Note: the PDK is modified. The flow below ran on IHP SG13G2 with a modified .lib file, in which the cells' delays, pin capacitances and power were randomly rescaled. The results are therefore not those of the original IHP SG13G2. The other PDK files (.lef, .gds, wire RC) are unchanged.

**config.mk**
```make
export PLATFORM = ihp-sg13g2
export DESIGN_NAME = product_accumulator_flat
export DESIGN_NICKNAME = d
export VERILOG_FILES = /design/src/rtl/product_accumulator_pkg.sv /design/src/rtl/product_accumulator_if.sv /design/src/rtl/product_accumulator_acc_sat_adder.sv /design/src/rtl/product_accumulator.sv /design/src/flat_wrapper.sv
export SDC_FILE = /design/constraint.sdc
export NUM_CORES = 1
export LEC_CHECK = 0
export BUFFER_PORTS_ARGS = -buffer_cell sg13g2_buf_1
export CORE_MARGIN = 20
export CORE_UTILIZATION = 55
export CTS_CLUSTER_DIAMETER = 40
export DETAILED_ROUTE_END_ITERATION = 8
export LIB_FILES = /design/modified/sg13g2_stdcell_typ_1p20V_25C.lib
export PLACE_DENSITY = 0.75
export SYNTH_ARGS = -nofsm -noshare
export SYNTH_HDL_FRONTEND = slang
export SYNTH_HIERARCHICAL = 1
export SYNTH_SLANG_ARGS = --single-unit
```
**constraint.sdc**
```tcl
create_clock -name clk -period 3.83 [get_ports clk]
set_clock_uncertainty 0.15 [all_clocks]
set_input_delay 0.5745 -clock clk [delete_from_list [all_inputs] [get_ports clk]]
set_output_delay 0.5745 -clock clk [all_outputs]
set_load 0.01 [all_outputs]
```
**src/rtl/product_accumulator_pkg.sv**
```systemverilog
// Shared types and constants for the product accumulator block.
// The saturating variant is selected with the MAC_ACC_SAT_EN macro (see acc_sat_adder).
package product_accumulator_pkg;

    localparam int unsigned PW_DEF   = 16;
    localparam int unsigned AW_DEF   = 24;
    localparam int unsigned CNTW_DEF = 8;

    // All-ones clamp value; consumers slice the low AW bits they need.
    localparam logic [63:0] SAT_MAX = '1;

    typedef enum logic [1:0] {
        IDLE = 2'd0,
        ACC  = 2'd1,
        HOLD = 2'd2
    } state_t;

endpackage

```
**src/rtl/product_accumulator_if.sv**
```systemverilog
// Product-in / block-sum-out handshake bundle for product_accumulator.
// master: the side that produces products and consumes sums; slave: the accumulator.
interface product_accumulator_if
    import product_accumulator_pkg::*;
#(
    parameter int unsigned PW   = PW_DEF,
    parameter int unsigned AW   = AW_DEF,
    parameter int unsigned CNTW = CNTW_DEF
) ();

    logic [CNTW-1:0] len;
    logic            in_valid;
    logic            in_ready;
    logic [PW-1:0]   in_prod;
    logic            out_valid;
    logic            out_ready;
    logic [AW-1:0]   out_sum;
    logic            out_ovf;

    modport master (
        output len, in_valid, in_prod, out_ready,
        input  in_ready, out_valid, out_sum, out_ovf
    );

    modport slave (
        input  len, in_valid, in_prod, out_ready,
        output in_ready, out_valid, out_sum, out_ovf
    );

endinterface

```
**src/rtl/product_accumulator_acc_sat_adder.sv**
```systemverilog
// acc_sat_adder: AW-bit accumulator plus zero-extended PW-bit product.
// Default: result wraps modulo 2^AW. With MAC_ACC_SAT_EN defined the result
// clamps to all-ones on a carry out.
module acc_sat_adder
    import product_accumulator_pkg::*;
#(
    parameter int unsigned AW = AW_DEF,
    parameter int unsigned PW = PW_DEF
) (
    input  logic [AW-1:0] acc,
    input  logic [PW-1:0] prod,
    output logic [AW-1:0] sum,
    output logic          carry
);

    logic [AW:0] wide;

    // AW+1-bit add; the top bit is the overflow carry. Once clamped, any
    // further nonzero product carries again and a zero product leaves the
    // all-ones value untouched, so the clamp persists without extra state.
    always_comb begin
        wide  = {1'b0, acc} + {{(AW + 1 - PW){1'b0}}, prod};
        carry = wide[AW];
`ifdef MAC_ACC_SAT_EN
        sum   = carry ? SAT_MAX[AW-1:0] : wide[AW-1:0];
`else
        sum   = wide[AW-1:0];
`endif
    end

endmodule

```
**src/rtl/product_accumulator.sv**
```systemverilog
// product_accumulator: sums LEN consecutive PW-bit products into an AW-bit
// block sum and presents it on a valid/ready port. Optional macro
// MAC_ACC_SAT_EN makes the accumulator saturate instead of wrapping.
module product_accumulator
    import product_accumulator_pkg::*;
#(
    parameter int unsigned PW   = PW_DEF,
    parameter int unsigned AW   = AW_DEF,
    parameter int unsigned CNTW = CNTW_DEF
) (
    input  logic                  clk,
    input  logic                  rst,
    input  logic                  clear,
    product_accumulator_if.slave  bus
);

    state_t          state_q, state_d;
    logic [AW-1:0]   acc_q, acc_d;
    logic [CNTW-1:0] cnt_q, cnt_d;
    logic [CNTW-1:0] len_q, len_d;
    logic            ovf_q, ovf_d;

    logic            in_ready;
    logic            beat;
    logic [CNTW-1:0] cnt_inc;
    logic [CNTW-1:0] len_eff;
    logic [AW-1:0]   add_sum;
    logic            add_carry;

    acc_sat_adder #(
        .AW (AW),
        .PW (PW)
    ) u_adder (
        .acc   (acc_q),
        .prod  (bus.in_prod),
        .sum   (add_sum),
        .carry (add_carry)
    );

    // Handshake qualifiers and derived counter/length values.
    always_comb begin
        in_ready = (state_q != HOLD) && !clear;
        beat     = bus.in_valid && in_ready;
        cnt_inc  = cnt_q + CNTW'(1);
        len_eff  = (bus.len == '0) ? CNTW'(1) : bus.len;
    end

    // Next-state and datapath update; clear overrides every other input.
    always_comb begin
        state_d = state_q;
        acc_d   = acc_q;
        cnt_d   = cnt_q;
        len_d   = len_q;
        ovf_d   = ovf_q;
        if (clear) begin
            state_d = IDLE;
            acc_d   = '0;
            cnt_d   = '0;
            ovf_d   = 1'b0;
        end else begin
            case (state_q)
                IDLE: begin
                    if (beat) begin
                        len_d   = len_eff;
                        acc_d   = {{(AW - PW){1'b0}}, bus.in_prod};
                        cnt_d   = CNTW'(1);
                        ovf_d   = 1'b0;
                        state_d = (len_eff == CNTW'(1)) ? HOLD : ACC;
                    end
                end
                ACC: begin
                    if (beat) begin
                        acc_d = add_sum;
                        ovf_d = ovf_q | add_carry;
                        cnt_d = cnt_inc;
                        if (cnt_inc == len_q) begin
                            state_d = HOLD;
                        end
                    end
                end
                HOLD: begin
                    if (bus.out_ready) begin
                        state_d = IDLE;
                    end
                end
                default: begin
                    state_d = IDLE;
                end
            endcase
        end
    end

    // State and datapath registers with asynchronous active-low reset.
    always_ff @(posedge clk or negedge rst) begin
        if (!rst) begin
            state_q <= IDLE;
            acc_q   <= '0;
            cnt_q   <= '0;
            len_q   <= '0;
            ovf_q   <= 1'b0;
        end else begin
            state_q <= state_d;
            acc_q   <= acc_d;
            cnt_q   <= cnt_d;
            len_q   <= len_d;
            ovf_q   <= ovf_d;
        end
    end

    // Result port: the accumulator is held unchanged throughout HOLD.
    always_comb begin
        bus.in_ready  = in_ready;
        bus.out_valid = (state_q == HOLD);
        bus.out_sum   = acc_q;
        bus.out_ovf   = ovf_q;
    end

endmodule

```
**src/flat_wrapper.sv**
```systemverilog
// flat-port wrapper written by rule: the top's interface ports become plain ports
module product_accumulator_flat import product_accumulator_pkg::*;
#(
    parameter int unsigned PW   = PW_DEF,
    parameter int unsigned AW   = AW_DEF,
    parameter int unsigned CNTW = CNTW_DEF
)
  (clk, rst, clear, bus_len, bus_in_valid, bus_in_prod, bus_out_ready, bus_in_ready, bus_out_valid, bus_out_sum, bus_out_ovf);
  product_accumulator_if #(.PW(PW), .AW(AW), .CNTW(CNTW)) bus_i ();
  input  logic clk;
  input  logic rst;
  input  logic clear;
  input wire logic [$bits(bus_i.len)-1:0] bus_len;
  input wire logic [$bits(bus_i.in_valid)-1:0] bus_in_valid;
  input wire logic [$bits(bus_i.in_prod)-1:0] bus_in_prod;
  input wire logic [$bits(bus_i.out_ready)-1:0] bus_out_ready;
  output wire logic [$bits(bus_i.in_ready)-1:0] bus_in_ready;
  output wire logic [$bits(bus_i.out_valid)-1:0] bus_out_valid;
  output wire logic [$bits(bus_i.out_sum)-1:0] bus_out_sum;
  output wire logic [$bits(bus_i.out_ovf)-1:0] bus_out_ovf;
  assign bus_i.len = bus_len;
  assign bus_i.in_valid = bus_in_valid;
  assign bus_i.in_prod = bus_in_prod;
  assign bus_i.out_ready = bus_out_ready;
  assign bus_in_ready = bus_i.in_ready;
  assign bus_out_valid = bus_i.out_valid;
  assign bus_out_sum = bus_i.out_sum;
  assign bus_out_ovf = bus_i.out_ovf;
  product_accumulator #(.PW(PW), .AW(AW), .CNTW(CNTW)) u_core (.clk(clk), .rst(rst), .clear(clear), .bus(bus_i));
endmodule
```
**ihp-sg13g2_excerpts/config.mk**
```make
# Some lines of ihp-sg13g2/config.mk
# The design's config.mk overrides what is set with ?=.
export DONT_USE_CELLS += \
sg13g2_lgcp_1 \
sg13g2_sighold \
sg13g2_slgcp_1 \
sg13g2_dfrbp_2
export CORE_MARGIN ?= 17.5
export PLACE_DENSITY ?= 0.65
export MIN_ROUTING_LAYER    ?= Metal2
export MAX_ROUTING_LAYER    ?= Metal5
```
**ihp-sg13g2_excerpts/tech.lef**
```lef
# Some lines of ihp-sg13g2/lef/sg13g2_tech.lef
LAYER Metal1
  TYPE ROUTING ;
  DIRECTION HORIZONTAL ;
  PITCH 0.42 ;
  WIDTH 0.16 ;
END Metal1
LAYER Metal2
  TYPE ROUTING ;
  DIRECTION VERTICAL ;
  PITCH 0.48 ;
  WIDTH 0.20 ;
END Metal2
LAYER Metal3
  TYPE ROUTING ;
  DIRECTION HORIZONTAL ;
  PITCH 0.42 ;
  WIDTH 0.20 ;
END Metal3
LAYER Metal4
  TYPE ROUTING ;
  DIRECTION VERTICAL ;
  PITCH 0.48 ;
  WIDTH 0.20 ;
END Metal4
LAYER Metal5
  TYPE ROUTING ;
  DIRECTION HORIZONTAL ;
  PITCH 0.42 ;
  WIDTH 0.20 ;
END Metal5
# Some lines of ihp-sg13g2/lef/sg13g2_stdcell.lef
SITE CoreSite
  CLASS CORE ;
  SIZE 0.48 BY 3.78 ;
END CoreSite
```
**ihp-sg13g2_excerpts/setRC.tcl**
```tcl
# Some lines of ihp-sg13g2/setRC.tcl
# Resistance in kohm and capacitance in pF, per um of wire. Final timing uses extracted values instead.
set_layer_rc -layer Metal2 -resistance 2.53519E-03 -capacitance 1.69121E-04
set_layer_rc -layer Metal3 -resistance 1.54329E-03 -capacitance 1.82832E-04
set_layer_rc -layer Metal4 -resistance 6.31424E-04 -capacitance 1.66454E-04
set_layer_rc -layer Metal5 -resistance 6.84051E-04 -capacitance 8.57431E-05
set_wire_rc -signal -resistance 2.07259E-03 -capacitance 1.73072E-04
set_wire_rc -clock -resistance 2.48603E-03 -capacitance 1.44812E-04
```
**ihp-sg13g2_excerpts/modified/cells.lib**
```liberty
/* modified .lib (not the original values) */
/* An excerpt, not the whole library; the values are the modified ones that the flow read. Cells:
   for some kinds of gate, the type with the most total area after synthesis. It also covers part of
   the worst setup path after synthesis. Delay tables are given for some arcs of that path, cut to
   the rows and columns near its slews and loads. Where several tables fit an arc's edges, the
   slowest sets its delay; tables that set no delay on this path are left out. Further tables are
   examples, with their first few index points only. Other cells, attributes and tables are omitted.
   */
/* /design/modified/sg13g2_stdcell_typ_1p20V_25C.lib (modified) */
library (sg13g2_stdcell_typ_1p20V_25C) {
  delay_model : table_lookup;
  capacitive_load_unit (1,pf);
  leakage_power_unit : "1pW";
  time_unit : "1ns";
  voltage_unit : "1V";
  nom_voltage : 1.2;
  power_lut_template (POWER_7x7ds1) {
    variable_1 : input_transition_time;
    variable_2 : total_output_net_capacitance;
  }
  lu_table_template (TIMING_DELAY_7x7ds1) {
    variable_1 : input_net_transition;
    variable_2 : total_output_net_capacitance;
  }
  power_lut_template (passive_POWER_7x1ds1) {
    variable_1 : input_transition_time;
  }
  cell (sg13g2_a22oi_1) {
    area : 10.8486;
    cell_leakage_power : 84.7077;
    pin (Y) {
      direction : "output";
      function : "!((A1*A2)+(B1*B2))";
      timing () {
        related_pin : "A1";
        timing_sense : negative_unate;
        timing_type : combinational;
        when : "(A2 * B1)";
        cell_fall (TIMING_DELAY_7x7ds1) {
          index_1 ("0.0186, 0.0966");
          index_2 ("0.001, 0.0234");
          values ( \
            "0.0560559, 0.175984", \
            "0.0958686, 0.228953" \
          );
        }
      }
    }
    pin (A1) {
      direction : "input";
      capacitance : 0.00294843;
    }
    pin (A2) {
      direction : "input";
      capacitance : 0.00294091;
    }
    pin (B1) {
      direction : "input";
      capacitance : 0.00288598;
    }
    pin (B2) {
      direction : "input";
      capacitance : 0.00286462;
    }
  }
  cell (sg13g2_and2_1) {
    area : 9.072;
    cell_leakage_power : 104.584;
    pin (X) {
      direction : "output";
      function : "(A*B)";
      timing () {
        related_pin : "A";
        timing_sense : positive_unate;
        timing_type : combinational;
        cell_rise (TIMING_DELAY_7x7ds1) {
          index_1 ("0.0186, 0.0966, 0.174");
          index_2 ("0.001, 0.0234");
          values ( \
            "0.0497231, 0.101311", \
            "0.0738654, 0.126184", \
            "0.0897082, 0.142646" \
          );
        }
      }
    }
    pin (A) {
      direction : "input";
      capacitance : 0.00244086;
    }
    pin (B) {
      direction : "input";
      capacitance : 0.00243468;
    }
  }
  cell (sg13g2_buf_1) {
    area : 7.2576;
    cell_leakage_power : 78.3251;
    pin (X) {
      direction : "output";
      function : "A";
    }
    pin (A) {
      direction : "input";
      capacitance : 0.00310084;
    }
  }
  cell (sg13g2_buf_4) {
    area : 14.5152;
    pin (X) {
      direction : "output";
      function : "A";
      timing () {
        related_pin : "A";
        timing_sense : positive_unate;
        timing_type : combinational;
        cell_fall (TIMING_DELAY_7x7ds1) {
          index_1 ("0.0186, 0.0966, 0.174, 0.3294");
          index_2 ("0.001, 0.0936, 0.156");
          values ( \
            "0.0736846, 0.149442, 0.19123", \
            "0.117817, 0.194765, 0.236737", \
            "0.14694, 0.226349, 0.268284", \
            "0.18838, 0.273505, 0.315585" \
          );
        }
      }
    }
    pin (A) {
      direction : "input";
      capacitance : 0.00507195;
    }
  }
  cell (sg13g2_dfrbpq_1) {
    area : 48.9888;
    cell_leakage_power : 377.782;
    pin (Q) {
      direction : "output";
      function : "IQ";
      timing () {
        related_pin : "CLK";
        timing_sense : non_unate;
        timing_type : rising_edge;
        cell_rise (TIMING_DELAY_7x7ds1) {
          index_1 ("0.0186, 0.0966, 0.174");
          index_2 ("0.001, 0.0234");
          values ( \
            "0.110982, 0.157305", \
            "0.137657, 0.184388", \
            "0.155882, 0.202527" \
          );
        }
      }
    }
    pin (CLK) {
      direction : "input";
      capacitance : 0.00301895;
      internal_power () {
        rise_power (passive_POWER_7x1ds1) {
          index_1 ("0.0186, 0.0966");
          values ( \
            "0.0124829, 0.0120464" \
          );
        }
      }
    }
    pin (D) {
      direction : "input";
      capacitance : 0.00154739;
    }
    pin (RESET_B) {
      direction : "input";
      capacitance : 0.00554446;
    }
    ff (IQ,IQN) {
      clear : "RESET_B'";
      clocked_on : "CLK";
      next_state : "D";
    }
  }
  cell (sg13g2_inv_1) {
    area : 5.4432;
    cell_leakage_power : 30.8716;
    pin (Y) {
      direction : "output";
      function : "!(A)";
      timing () {
        related_pin : "A";
        timing_sense : negative_unate;
        timing_type : combinational;
        cell_fall (TIMING_DELAY_7x7ds1) {
          index_1 ("0.0966, 0.174, 0.3294");
          index_2 ("0.001, 0.0234, 0.039");
          values ( \
            "0.0496053, 0.147312, 0.194353", \
            "0.0630085, 0.189869, 0.245215", \
            "0.0799601, 0.25355, 0.324948" \
          );
        }
      }
    }
    pin (A) {
      direction : "input";
      capacitance : 0.00272408;
    }
  }
  cell (sg13g2_mux2_1) {
    area : 18.144;
    cell_leakage_power : 179.827;
    pin (X) {
      direction : "output";
      function : "(!S*A0)+(S*A1)";
      timing () {
        related_pin : "A0";
        timing_sense : positive_unate;
        timing_type : combinational;
        cell_rise (TIMING_DELAY_7x7ds1) {
          index_1 ("0.0186, 0.0966");
          index_2 ("0.001, 0.0234");
          values ( \
            "0.0902045, 0.170837", \
            "0.130753, 0.211765" \
          );
        }
      }
      internal_power () {
        related_pin : "S";
        rise_power (POWER_7x7ds1) {
          index_1 ("0.0186, 0.0966, 0.174");
          index_2 ("0.001, 0.0234");
          values ( \
            "0.0147951, 0.0154155", \
            "0.0146463, 0.0152352", \
            "0.0145954, 0.0150689" \
          );
        }
      }
    }
    pin (A0) {
      direction : "input";
      capacitance : 0.00314202;
    }
    pin (A1) {
      direction : "input";
      capacitance : 0.00325961;
    }
    pin (S) {
      direction : "input";
      capacitance : 0.00570685;
    }
  }
  cell (sg13g2_nand2_1) {
    area : 7.2576;
    cell_leakage_power : 64.9965;
    pin (Y) {
      direction : "output";
      function : "!(A*B)";
    }
    pin (A) {
      direction : "input";
      capacitance : 0.00366513;
    }
    pin (B) {
      direction : "input";
      capacitance : 0.00378221;
    }
  }
  cell (sg13g2_nand4_1) {
    area : 10.8864;
    pin (Y) {
      direction : "output";
      function : "!(A*B*C*D)";
      timing () {
        related_pin : "D";
        timing_sense : negative_unate;
        timing_type : combinational;
        cell_fall (TIMING_DELAY_7x7ds1) {
          index_1 ("0.3294, 0.6408, 1.263");
          index_2 ("0.001, 0.0234, 0.039");
          values ( \
            "0.186038, 0.431898, 0.586292", \
            "0.228913, 0.5153, 0.680273", \
            "0.279042, 0.648482, 0.836516" \
          );
        }
      }
    }
    pin (A) {
      direction : "input";
      capacitance : 0.00364621;
    }
    pin (B) {
      direction : "input";
      capacitance : 0.00382313;
    }
    pin (C) {
      direction : "input";
      capacitance : 0.00384692;
    }
    pin (D) {
      direction : "input";
      capacitance : 0.00380916;
    }
  }
  cell (sg13g2_nor2_1) {
    area : 7.2576;
    cell_leakage_power : 73.8019;
    pin (Y) {
      direction : "output";
      function : "!(A+B)";
    }
    pin (A) {
      direction : "input";
      capacitance : 0.00428736;
    }
    pin (B) {
      direction : "input";
      capacitance : 0.00411587;
    }
  }
  cell (sg13g2_nor4_2) {
    area : 21.7728;
    pin (Y) {
      direction : "output";
      function : "!(A+B+C+D)";
      timing () {
        related_pin : "C";
        timing_sense : negative_unate;
        timing_type : combinational;
        cell_fall (TIMING_DELAY_7x7ds1) {
          index_1 ("0.0966, 0.174, 0.3294");
          index_2 ("0.001, 0.0468");
          values ( \
            "0.0693705, 0.156734", \
            "0.0892166, 0.201397", \
            "0.115316, 0.268874" \
          );
        }
      }
    }
    pin (A) {
      direction : "input";
      capacitance : 0.00812002;
    }
    pin (B) {
      direction : "input";
      capacitance : 0.0080612;
    }
    pin (C) {
      direction : "input";
      capacitance : 0.0079976;
    }
    pin (D) {
      direction : "input";
      capacitance : 0.0078029;
    }
  }
  cell (sg13g2_o21ai_1) {
    area : 9.072;
    cell_leakage_power : 107.644;
    pin (Y) {
      direction : "output";
      function : "!((A1+A2)*B1)";
      timing () {
        related_pin : "A1";
        timing_sense : negative_unate;
        timing_type : combinational;
        cell_rise (TIMING_DELAY_7x7ds1) {
          index_1 ("0.0966, 0.174");
          index_2 ("0.0234, 0.039");
          values ( \
            "0.296997, 0.42186", \
            "0.329167, 0.454487" \
          );
        }
      }
    }
    pin (A1) {
      direction : "input";
      capacitance : 0.00404586;
    }
    pin (A2) {
      direction : "input";
      capacitance : 0.00400872;
    }
    pin (B1) {
      direction : "input";
      capacitance : 0.00385156;
    }
  }
  cell (sg13g2_or4_1) {
    area : 14.5152;
    cell_leakage_power : 103.01;
    pin (X) {
      direction : "output";
      function : "(A+B+C+D)";
      timing () {
        related_pin : "A";
        timing_sense : positive_unate;
        timing_type : combinational;
        cell_rise (TIMING_DELAY_7x7ds1) {
          index_1 ("0.0186, 0.0966, 0.174");
          index_2 ("0.001, 0.0234");
          values ( \
            "0.0547155, 0.111125", \
            "0.0896103, 0.145896", \
            "0.113723, 0.171009" \
          );
        }
      }
    }
    pin (A) {
      direction : "input";
      capacitance : 0.00289839;
    }
    pin (B) {
      direction : "input";
      capacitance : 0.00279681;
    }
    pin (C) {
      direction : "input";
      capacitance : 0.00276012;
    }
    pin (D) {
      direction : "input";
      capacitance : 0.00266816;
    }
  }
  cell (sg13g2_xnor2_1) {
    area : 14.5152;
    cell_leakage_power : 146.075;
    pin (Y) {
      direction : "output";
      function : "!(A^B)";
      timing () {
        related_pin : "B";
        timing_sense : positive_unate;
        timing_type : combinational;
        when : "A";
        cell_fall (TIMING_DELAY_7x7ds1) {
          index_1 ("0.0966, 0.174");
          index_2 ("0.001, 0.0234");
          values ( \
            "0.084206, 0.160073", \
            "0.101046, 0.17785" \
          );
        }
      }
      internal_power () {
        related_pin : "B";
        rise_power (POWER_7x7ds1) {
          index_1 ("0.0186, 0.0966, 0.174");
          index_2 ("0.001, 0.0234");
          values ( \
            "0.00962514, 0.00958514", \
            "0.00921714, 0.0094079", \
            "0.00922389, 0.00942476" \
          );
        }
      }
    }
    pin (A) {
      direction : "input";
      capacitance : 0.00562179;
    }
    pin (B) {
      direction : "input";
      capacitance : 0.00508831;
    }
  }
}
```
The following results are with the modified .lib, not the original.
* Word level (Yosys, flattened, before mapping)
Cells that the tools add are included.
** Word-level totals
- Register bits after elaboration :: 43
- Output and inout bits :: 27
- Word-level logic and storage cells :: 47
** Cells by class
- Add/subtract/negate cells :: 2
- Eq/ne operators :: 9
- Muxes and demuxes :: 20
- Bitwise operators :: 2
- Reductions and logical operators :: 9
** Operators by type and width (count)
- two-way mux 24 bit :: 3
- case mux 24 bit (2 select lines) :: 1
- two-way mux 8 bit :: 4
- adder 24 x 16 -> 25 bit :: 1
- case mux 8 bit (2 select lines) :: 1
- two-way mux 2 bit :: 6
- != test 3 x 2 -> 1 bit (second input constant) :: 3
- adder 8 x 1 -> 8 bit (second input constant) :: 1
- equality test 8 x 1 -> 1 bit (second input constant) :: 1
- equality test 8 bit :: 1
- logical NOT 8 bit :: 1
- case mux 2 bit (3 select lines) :: 1
- AND reduction 3 bit :: 2
- AND reduction 4 bit :: 1
- two-way mux 1 bit :: 3
- != test 3 bit (second input constant) :: 1
- nonzero test 3 bit :: 1
- equality test 2 x 1 -> 1 bit (second input constant) :: 1
- equality test 2 bit (second input constant) :: 1
- logical AND 1 bit :: 2
- logical NOT 2 bit :: 1
- != test 2 bit (second input constant) :: 1
- case mux 1 bit (2 select lines) :: 1
- logical NOT 1 bit :: 1
- other kinds (2) :: 2

* Logic depth before layout (Yosys ltp)
- Word-level depth :: 7
- Gate-level depth with buffers :: 12
- Mapped depth without buffers :: 11

* Cells and area by module
The synthesis kept the hierarchy.
** By module, submodules not included
- product_accumulator :: times used 1, cells an instance 225, area each 3994.3 um^2
- acc_sat_adder :: times used 1, cells an instance 169, area each 1743.5 um^2

* Worst setup path after synthesis
OpenSTA, ideal clock, no wires.
- Kind :: in2reg
- From :: input bus_in_prod[0]
- To :: register u_core.acc_q[21], in the netlist u_core/bus.out_sum[21]
- Data arrival time :: 2.280 ns
- Path slack :: 1.313 ns
- Stages :: 11
- Path through :: a22oi_1 > o21ai_1 > a221oi_1 > buf_4 > nor4_1 > nor4_2 > o21ai_1 > nand4_1 > xnor2_1 > a22oi_1 > inv_1
** On the way
- Longest elaborated chain between the ends :: 4
** RTL lines
- from (decl) :: RTL line flat_wrapper.sv:15 : input wire logic [$bits(bus_i.in_prod)-1:0] bus_in_prod;
- adder 24 x 16 -> 25 bit :: RTL line product_accumulator_acc_sat_adder.sv:22 : wide = {1'b0, acc} + {{(AW + 1 - PW){1'b0}}, prod};
- via u_core.add_sum[21] :: RTL line product_accumulator.sv:27 : logic [AW-1:0] add_sum;
- two-way mux 24 bit :: RTL line product_accumulator.sv:72 : if (beat) begin
- case mux 24 bit (2 select lines) :: RTL line product_accumulator.sv:61 : case (state_q)
- two-way mux 24 bit :: RTL line product_accumulator.sv:55 : if (clear) begin
- to (signal assigned) :: RTL line product_accumulator.sv:97 : acc_q <= '0;
- to (signal assigned) :: RTL line product_accumulator.sv:103 : acc_q <= acc_d;
- to (decl) :: RTL line product_accumulator.sv:18 : logic [AW-1:0] acc_q, acc_d;
The timed path passes the listed nets, and every way through them passes these cells. The select of a mux whose other input is x is not followed.
A chain may end at the register's enable or synchronous reset.

* Worst setup path in the final report
- From :: input bus_in_prod[1]
- To :: register u_core.acc_q[20], in the netlist u_core/bus.out_sum[20]
Same word-level chain as after synthesis.

* Cells and area after synthesis, for the excerpt's cell types
** Cells by type
- dfrbpq_1 :: count 43, area of all instances 2106.5 um^2
- xnor2_1 :: count 33, area of all instances 479.0 um^2
- mux2_1 :: count 23, area of all instances 417.3 um^2
- a22oi_1 :: count 30, area of all instances 325.5 um^2
- o21ai_1 :: count 30, area of all instances 272.2 um^2
- nor2_1 :: count 31, area of all instances 225.0 um^2
- inv_1 :: count 40, area of all instances 217.7 um^2
- nand2_1 :: count 25, area of all instances 181.4 um^2
- and2_1 :: count 10, area of all instances 90.7 um^2
- nor4_2 :: count 2, area of all instances 43.5 um^2
- buf_1 :: count 5, area of all instances 36.3 um^2
- nand4_1 :: count 3, area of all instances 32.7 um^2
- buf_4 :: count 2, area of all instances 29.0 um^2
- or4_1 :: count 2, area of all instances 29.0 um^2
- other types (19) :: count 115, area of all instances 1251.9 um^2
- total :: count 394, area of all instances 5737.8 um^2

* Slew, load and delay along the worst setup path after synthesis
OpenSTA, ideal clock, no wires.
** Launch
- Kind :: in2reg
- Input arrival :: 0.5745 ns
** Arc by arc
- a22oi_1 :: timing arc A1->Y, transitions rise->fall, slew at the input 0.0000 ns, load capacitance 0.0078 pF, cell delay 0.0820 ns
- o21ai_1 :: timing arc A2->Y, transitions fall->rise, slew at the input 0.0996 ns, load capacitance 0.0056 pF, cell delay 0.1424 ns
- a221oi_1 :: timing arc B2->Y, transitions rise->fall, slew at the input 0.1181 ns, load capacitance 0.0049 pF, cell delay 0.1308 ns
- buf_4 :: timing arc A->X, transitions fall->fall, slew at the input 0.1019 ns, load capacitance 0.0231 pF, cell delay 0.1382 ns
- nor4_1 :: timing arc B->Y, transitions fall->rise, slew at the input 0.0413 ns, load capacitance 0.0080 pF, cell delay 0.2487 ns
- nor4_2 :: timing arc C->Y, transitions rise->fall, slew at the input 0.2497 ns, load capacitance 0.0221 pF, cell delay 0.1630 ns
- o21ai_1 :: timing arc A1->Y, transitions fall->rise, slew at the input 0.1120 ns, load capacitance 0.0272 pF, cell delay 0.3334 ns
- nand4_1 :: timing arc D->Y, transitions rise->fall, slew at the input 0.3465 ns, load capacitance 0.0051 pF, cell delay 0.2334 ns
- xnor2_1 :: timing arc B->Y, transitions fall->fall, slew at the input 0.1399 ns, load capacitance 0.0028 pF, cell delay 0.0998 ns
- a22oi_1 :: timing arc B2->Y, transitions fall->rise, slew at the input 0.0341 ns, load capacitance 0.0028 pF, cell delay 0.0819 ns
- inv_1 :: timing arc A->Y, transitions rise->fall, slew at the input 0.0972 ns, load capacitance 0.0016 pF, cell delay 0.0522 ns
** End of the path
- Data arrival time :: 2.2804 ns
- Required time :: 3.5930 ns
- Path slack :: 1.3126 ns

The following results are with the modified .lib, not the original.
==> flow_summary.ini <==
[synth]
avgSynthCellArea_um2 = 14.6
ys_seq_area_share_pct = 36.7
postSynthCellCount = 394
synthFlopType = dfrbpq_1
netlist_area_mm2 = 0.00574
synth_cell_types = 33
ys_ff_latch = 43
synth_warnings = 5
synth_fp_nets = 423

[clock_network]
clock_latency_ps = 310
clkSlewWorstSetupHoldPaths_ps = 60
ctsHtreeMaxLevel = 3
root_buffer = buf_4
cts_sinks = 43
hold_buffers = 0
ctsResizeCount = 0
cts_made_buffers = 9
clockBufferDepth = 2
postCtsSetupBuffers = 0
cts_tree = done

[worst_setup_path]
cp.depth = 11
crit_path_start_kind = primary input
r2r_start = u_core/bus.out_sum[8]$_DFFE_PN0P_
worstPathArrival_ps = 2910
worstPathRequired_ps = 3900
startpoint = bus_in_prod[1]
max_stage_delay_ps = 530
crit_type = in2reg
worstPathCellList = buf_1 > a22oi_1 > o21ai_1 > a221oi_1 > nor4_1 > nor4_2 > o21ai_1 > nand3_1 > xnor2_1 > a22oi_1 > inv_1
crit_fanout = 7
path_buf_inv = 2
crit_slowest_cell = a221oi_1
reg2reg_depth = 11
critPathTopFamily = compound AO/OA/AOI/OAI gates
cp-end-kind = flip-flop

[timing]
min_period_ps = 2850
drv_fanout = 0
finalSetupTns_ps = 0
setup_viol = 0
hold_viol_final = 0
slew-limit-headroom_pct = 76.5
slew_violations = 0
rsz0062_at_grt = false
max_freq_mhz = 351
min_period_over_period_pct = 74.3
tightestPinTransition_ps = 588

[pwr]
p_seq_share_pct = 57.4
ir_drop_uv = 2230
swShare_pct = 22.1
internal_power_mw = 1.08
p_comb_share_pct = 23.0
powerDensity_mw_per_mm2 = 218
p_clk_share_pct = 19.6
netSwitchingPower_uw = 306
leakagePower_nw = 173

[placed_design]
dp.cells = 458
place_hpwl_um = 8370
io_buffer_count = 55
gp_congestion = 0.493

[grt]
grt.overflow.total = 0
grt_start_max_net_pins = 9
grt_pass1_wl_um = 17200
grt_usage_pct = 7.46
antenna_found_initial = 0
grt_pass1_vias = 2939

[die]
initial_utilization_pct = 57.4
tapCellCount = 0
core.rowCount = 26
die_w_um = 142
dieArea_mm2 = 0.0202
core_mm2 = 0.0100
io_pins = 56
dieHeight_um = 142

[route]
drt_wl_total_um = 10600
vias = 2940
avgRoutedWirePerCell_um = 22.5
vias_per_cell = 6.23
dr.pass1.iters = 6
ant_nets = 0
drt_iter0_markers = 171
drc = 0

[hold_path]
min-delay-start = u_core/bus.out_ovf$_DFFE_PN0P_
hp-class = reg2reg
holdPathStages = 2

[run]
cap_viol_max_count = 0

[finish]
final_cell_mix = 79 x buf_1, 43 x dfrbpq_1, 40 x inv_1
layout_commonest_cell = buf_1
final_util_pct = 63.5
drive_gt1_share_pct = 3.39
final_cells = 472
antenna_cells = 0
nets = 498
area_growth_syn_to_layout_pct = 10.7

[run_status]
outcome = finished clean
[final cells by class]
type | instances | area [um2]
Fill cell | 538 | 3650
Multi-Input combinational cell | 301 | 3320
Sequential cell | 43 | 2110
Timing Repair Buffer | 74 | 537
Inverter | 40 | 218
Clock buffer | 14 | 167
[power by group through the flow]
stage | registers (mW) | clock network (mW) | logic [mW]
floorplan | 0.801 | 0 | 0.241
global placement | 0.804 | 0 | 0.310
detailed placement | 0.805 | 0 | 0.317
CTS | 0.794 | 0.276 | 0.319
global route | 0.798 | 0.294 | 0.349
finish | 0.793 | 0.270 | 0.318
[cell families (layout without fill, tap and decap cells)]
logic type                count (synthesis)  after routing  share of synthesized area (%)
buffers and inverters                    50            128                           5.41
and+or+nand+nor                         134            134                           21.2
DFF                                      43             43                           36.7
muxes                                    23             23                           7.27
AOI/OAI and AO/OA                        97             97                           17.6
xor gates and xnor gates                 47             47                           11.9
[tightest hold or removal path, cell delays in order, from the launching register on]
cell	delay, ps
dfrbpq_1	140
a21oi_1	60
a21oi_1	40
[path summary, 6_finish.rpt]
| kind | slack (ps) | endpoint |
|---|---|---|
| setup / recovery | 980 | u_core/bus.out_sum[20]$_DFFE_PN0P_ |
| hold / removal | 110 | u_core/bus.out_ovf$_DFFE_PN0P_ |
| setup reg to reg | 1210 | u_core/bus.out_sum[21]$_DFFE_PN0P_ |
| hold reg to reg | 110 | u_core/bus.out_ovf$_DFFE_PN0P_ |
| max in group asynchronous | 2430 | u_core/bus.out_sum[5]$_DFFE_PN0P_ |
| min in group asynchronous | 410 | u_core/len_q[3]$_DFFE_PN0P_ |
[stage by stage]
step	power [mW]	worst slack [ps]	area, um2	hold slack [ps]
floorplan	1.04	1310	5740	91.6
global placement	1.11	826	6180	96.4
detailed placement	1.12	721	6180	97.5
CTS	1.39	1040	6350	110
global route	1.44	734	6350	128
finish	1.38	984	6350	107
[cells in the mapped netlist, drive strengths merged (3+ instances only)]
cell type,instances,area share [%]
dfrbpq,43,37
inv,40,3.8
nor2,33,4.3
xnor2,33,8.3
a22oi,30,5.7
o21ai,30,4.7
nand2,26,3.4
mux2,23,7.3
a21oi,20,3.2
nor3,14,2.3
xor2,14,3.5
a21o,10,2.2
and2,10,1.6
buf,10,1.6
nand2b,10,1.7
nand3,9,1.4
nor2b,9,1.4
a221oi,7,1.8
nor4,7,1.7
and3,3,0.66
nand4,3,0.57
or2,3,0.47
[sequential cells by signal (all words and copies together), names as in the netlist]
register,flops
u_core/bus.out_sum,24
u_core/cnt_q,8
u_core/state_q,2
u_core/bus.out_ovf,1
u_core/len_q,8
[metal layers]
layer / track usage (%) / wire, um / part of all wire (%)
Metal5: 0 / 0 / 0
Metal4: 0 / 261 / 2.5
Metal3: 12.4 / 5010 / 47
Metal2: 18.1 / 5360 / 50
Power figures use the tool's default switching activity.
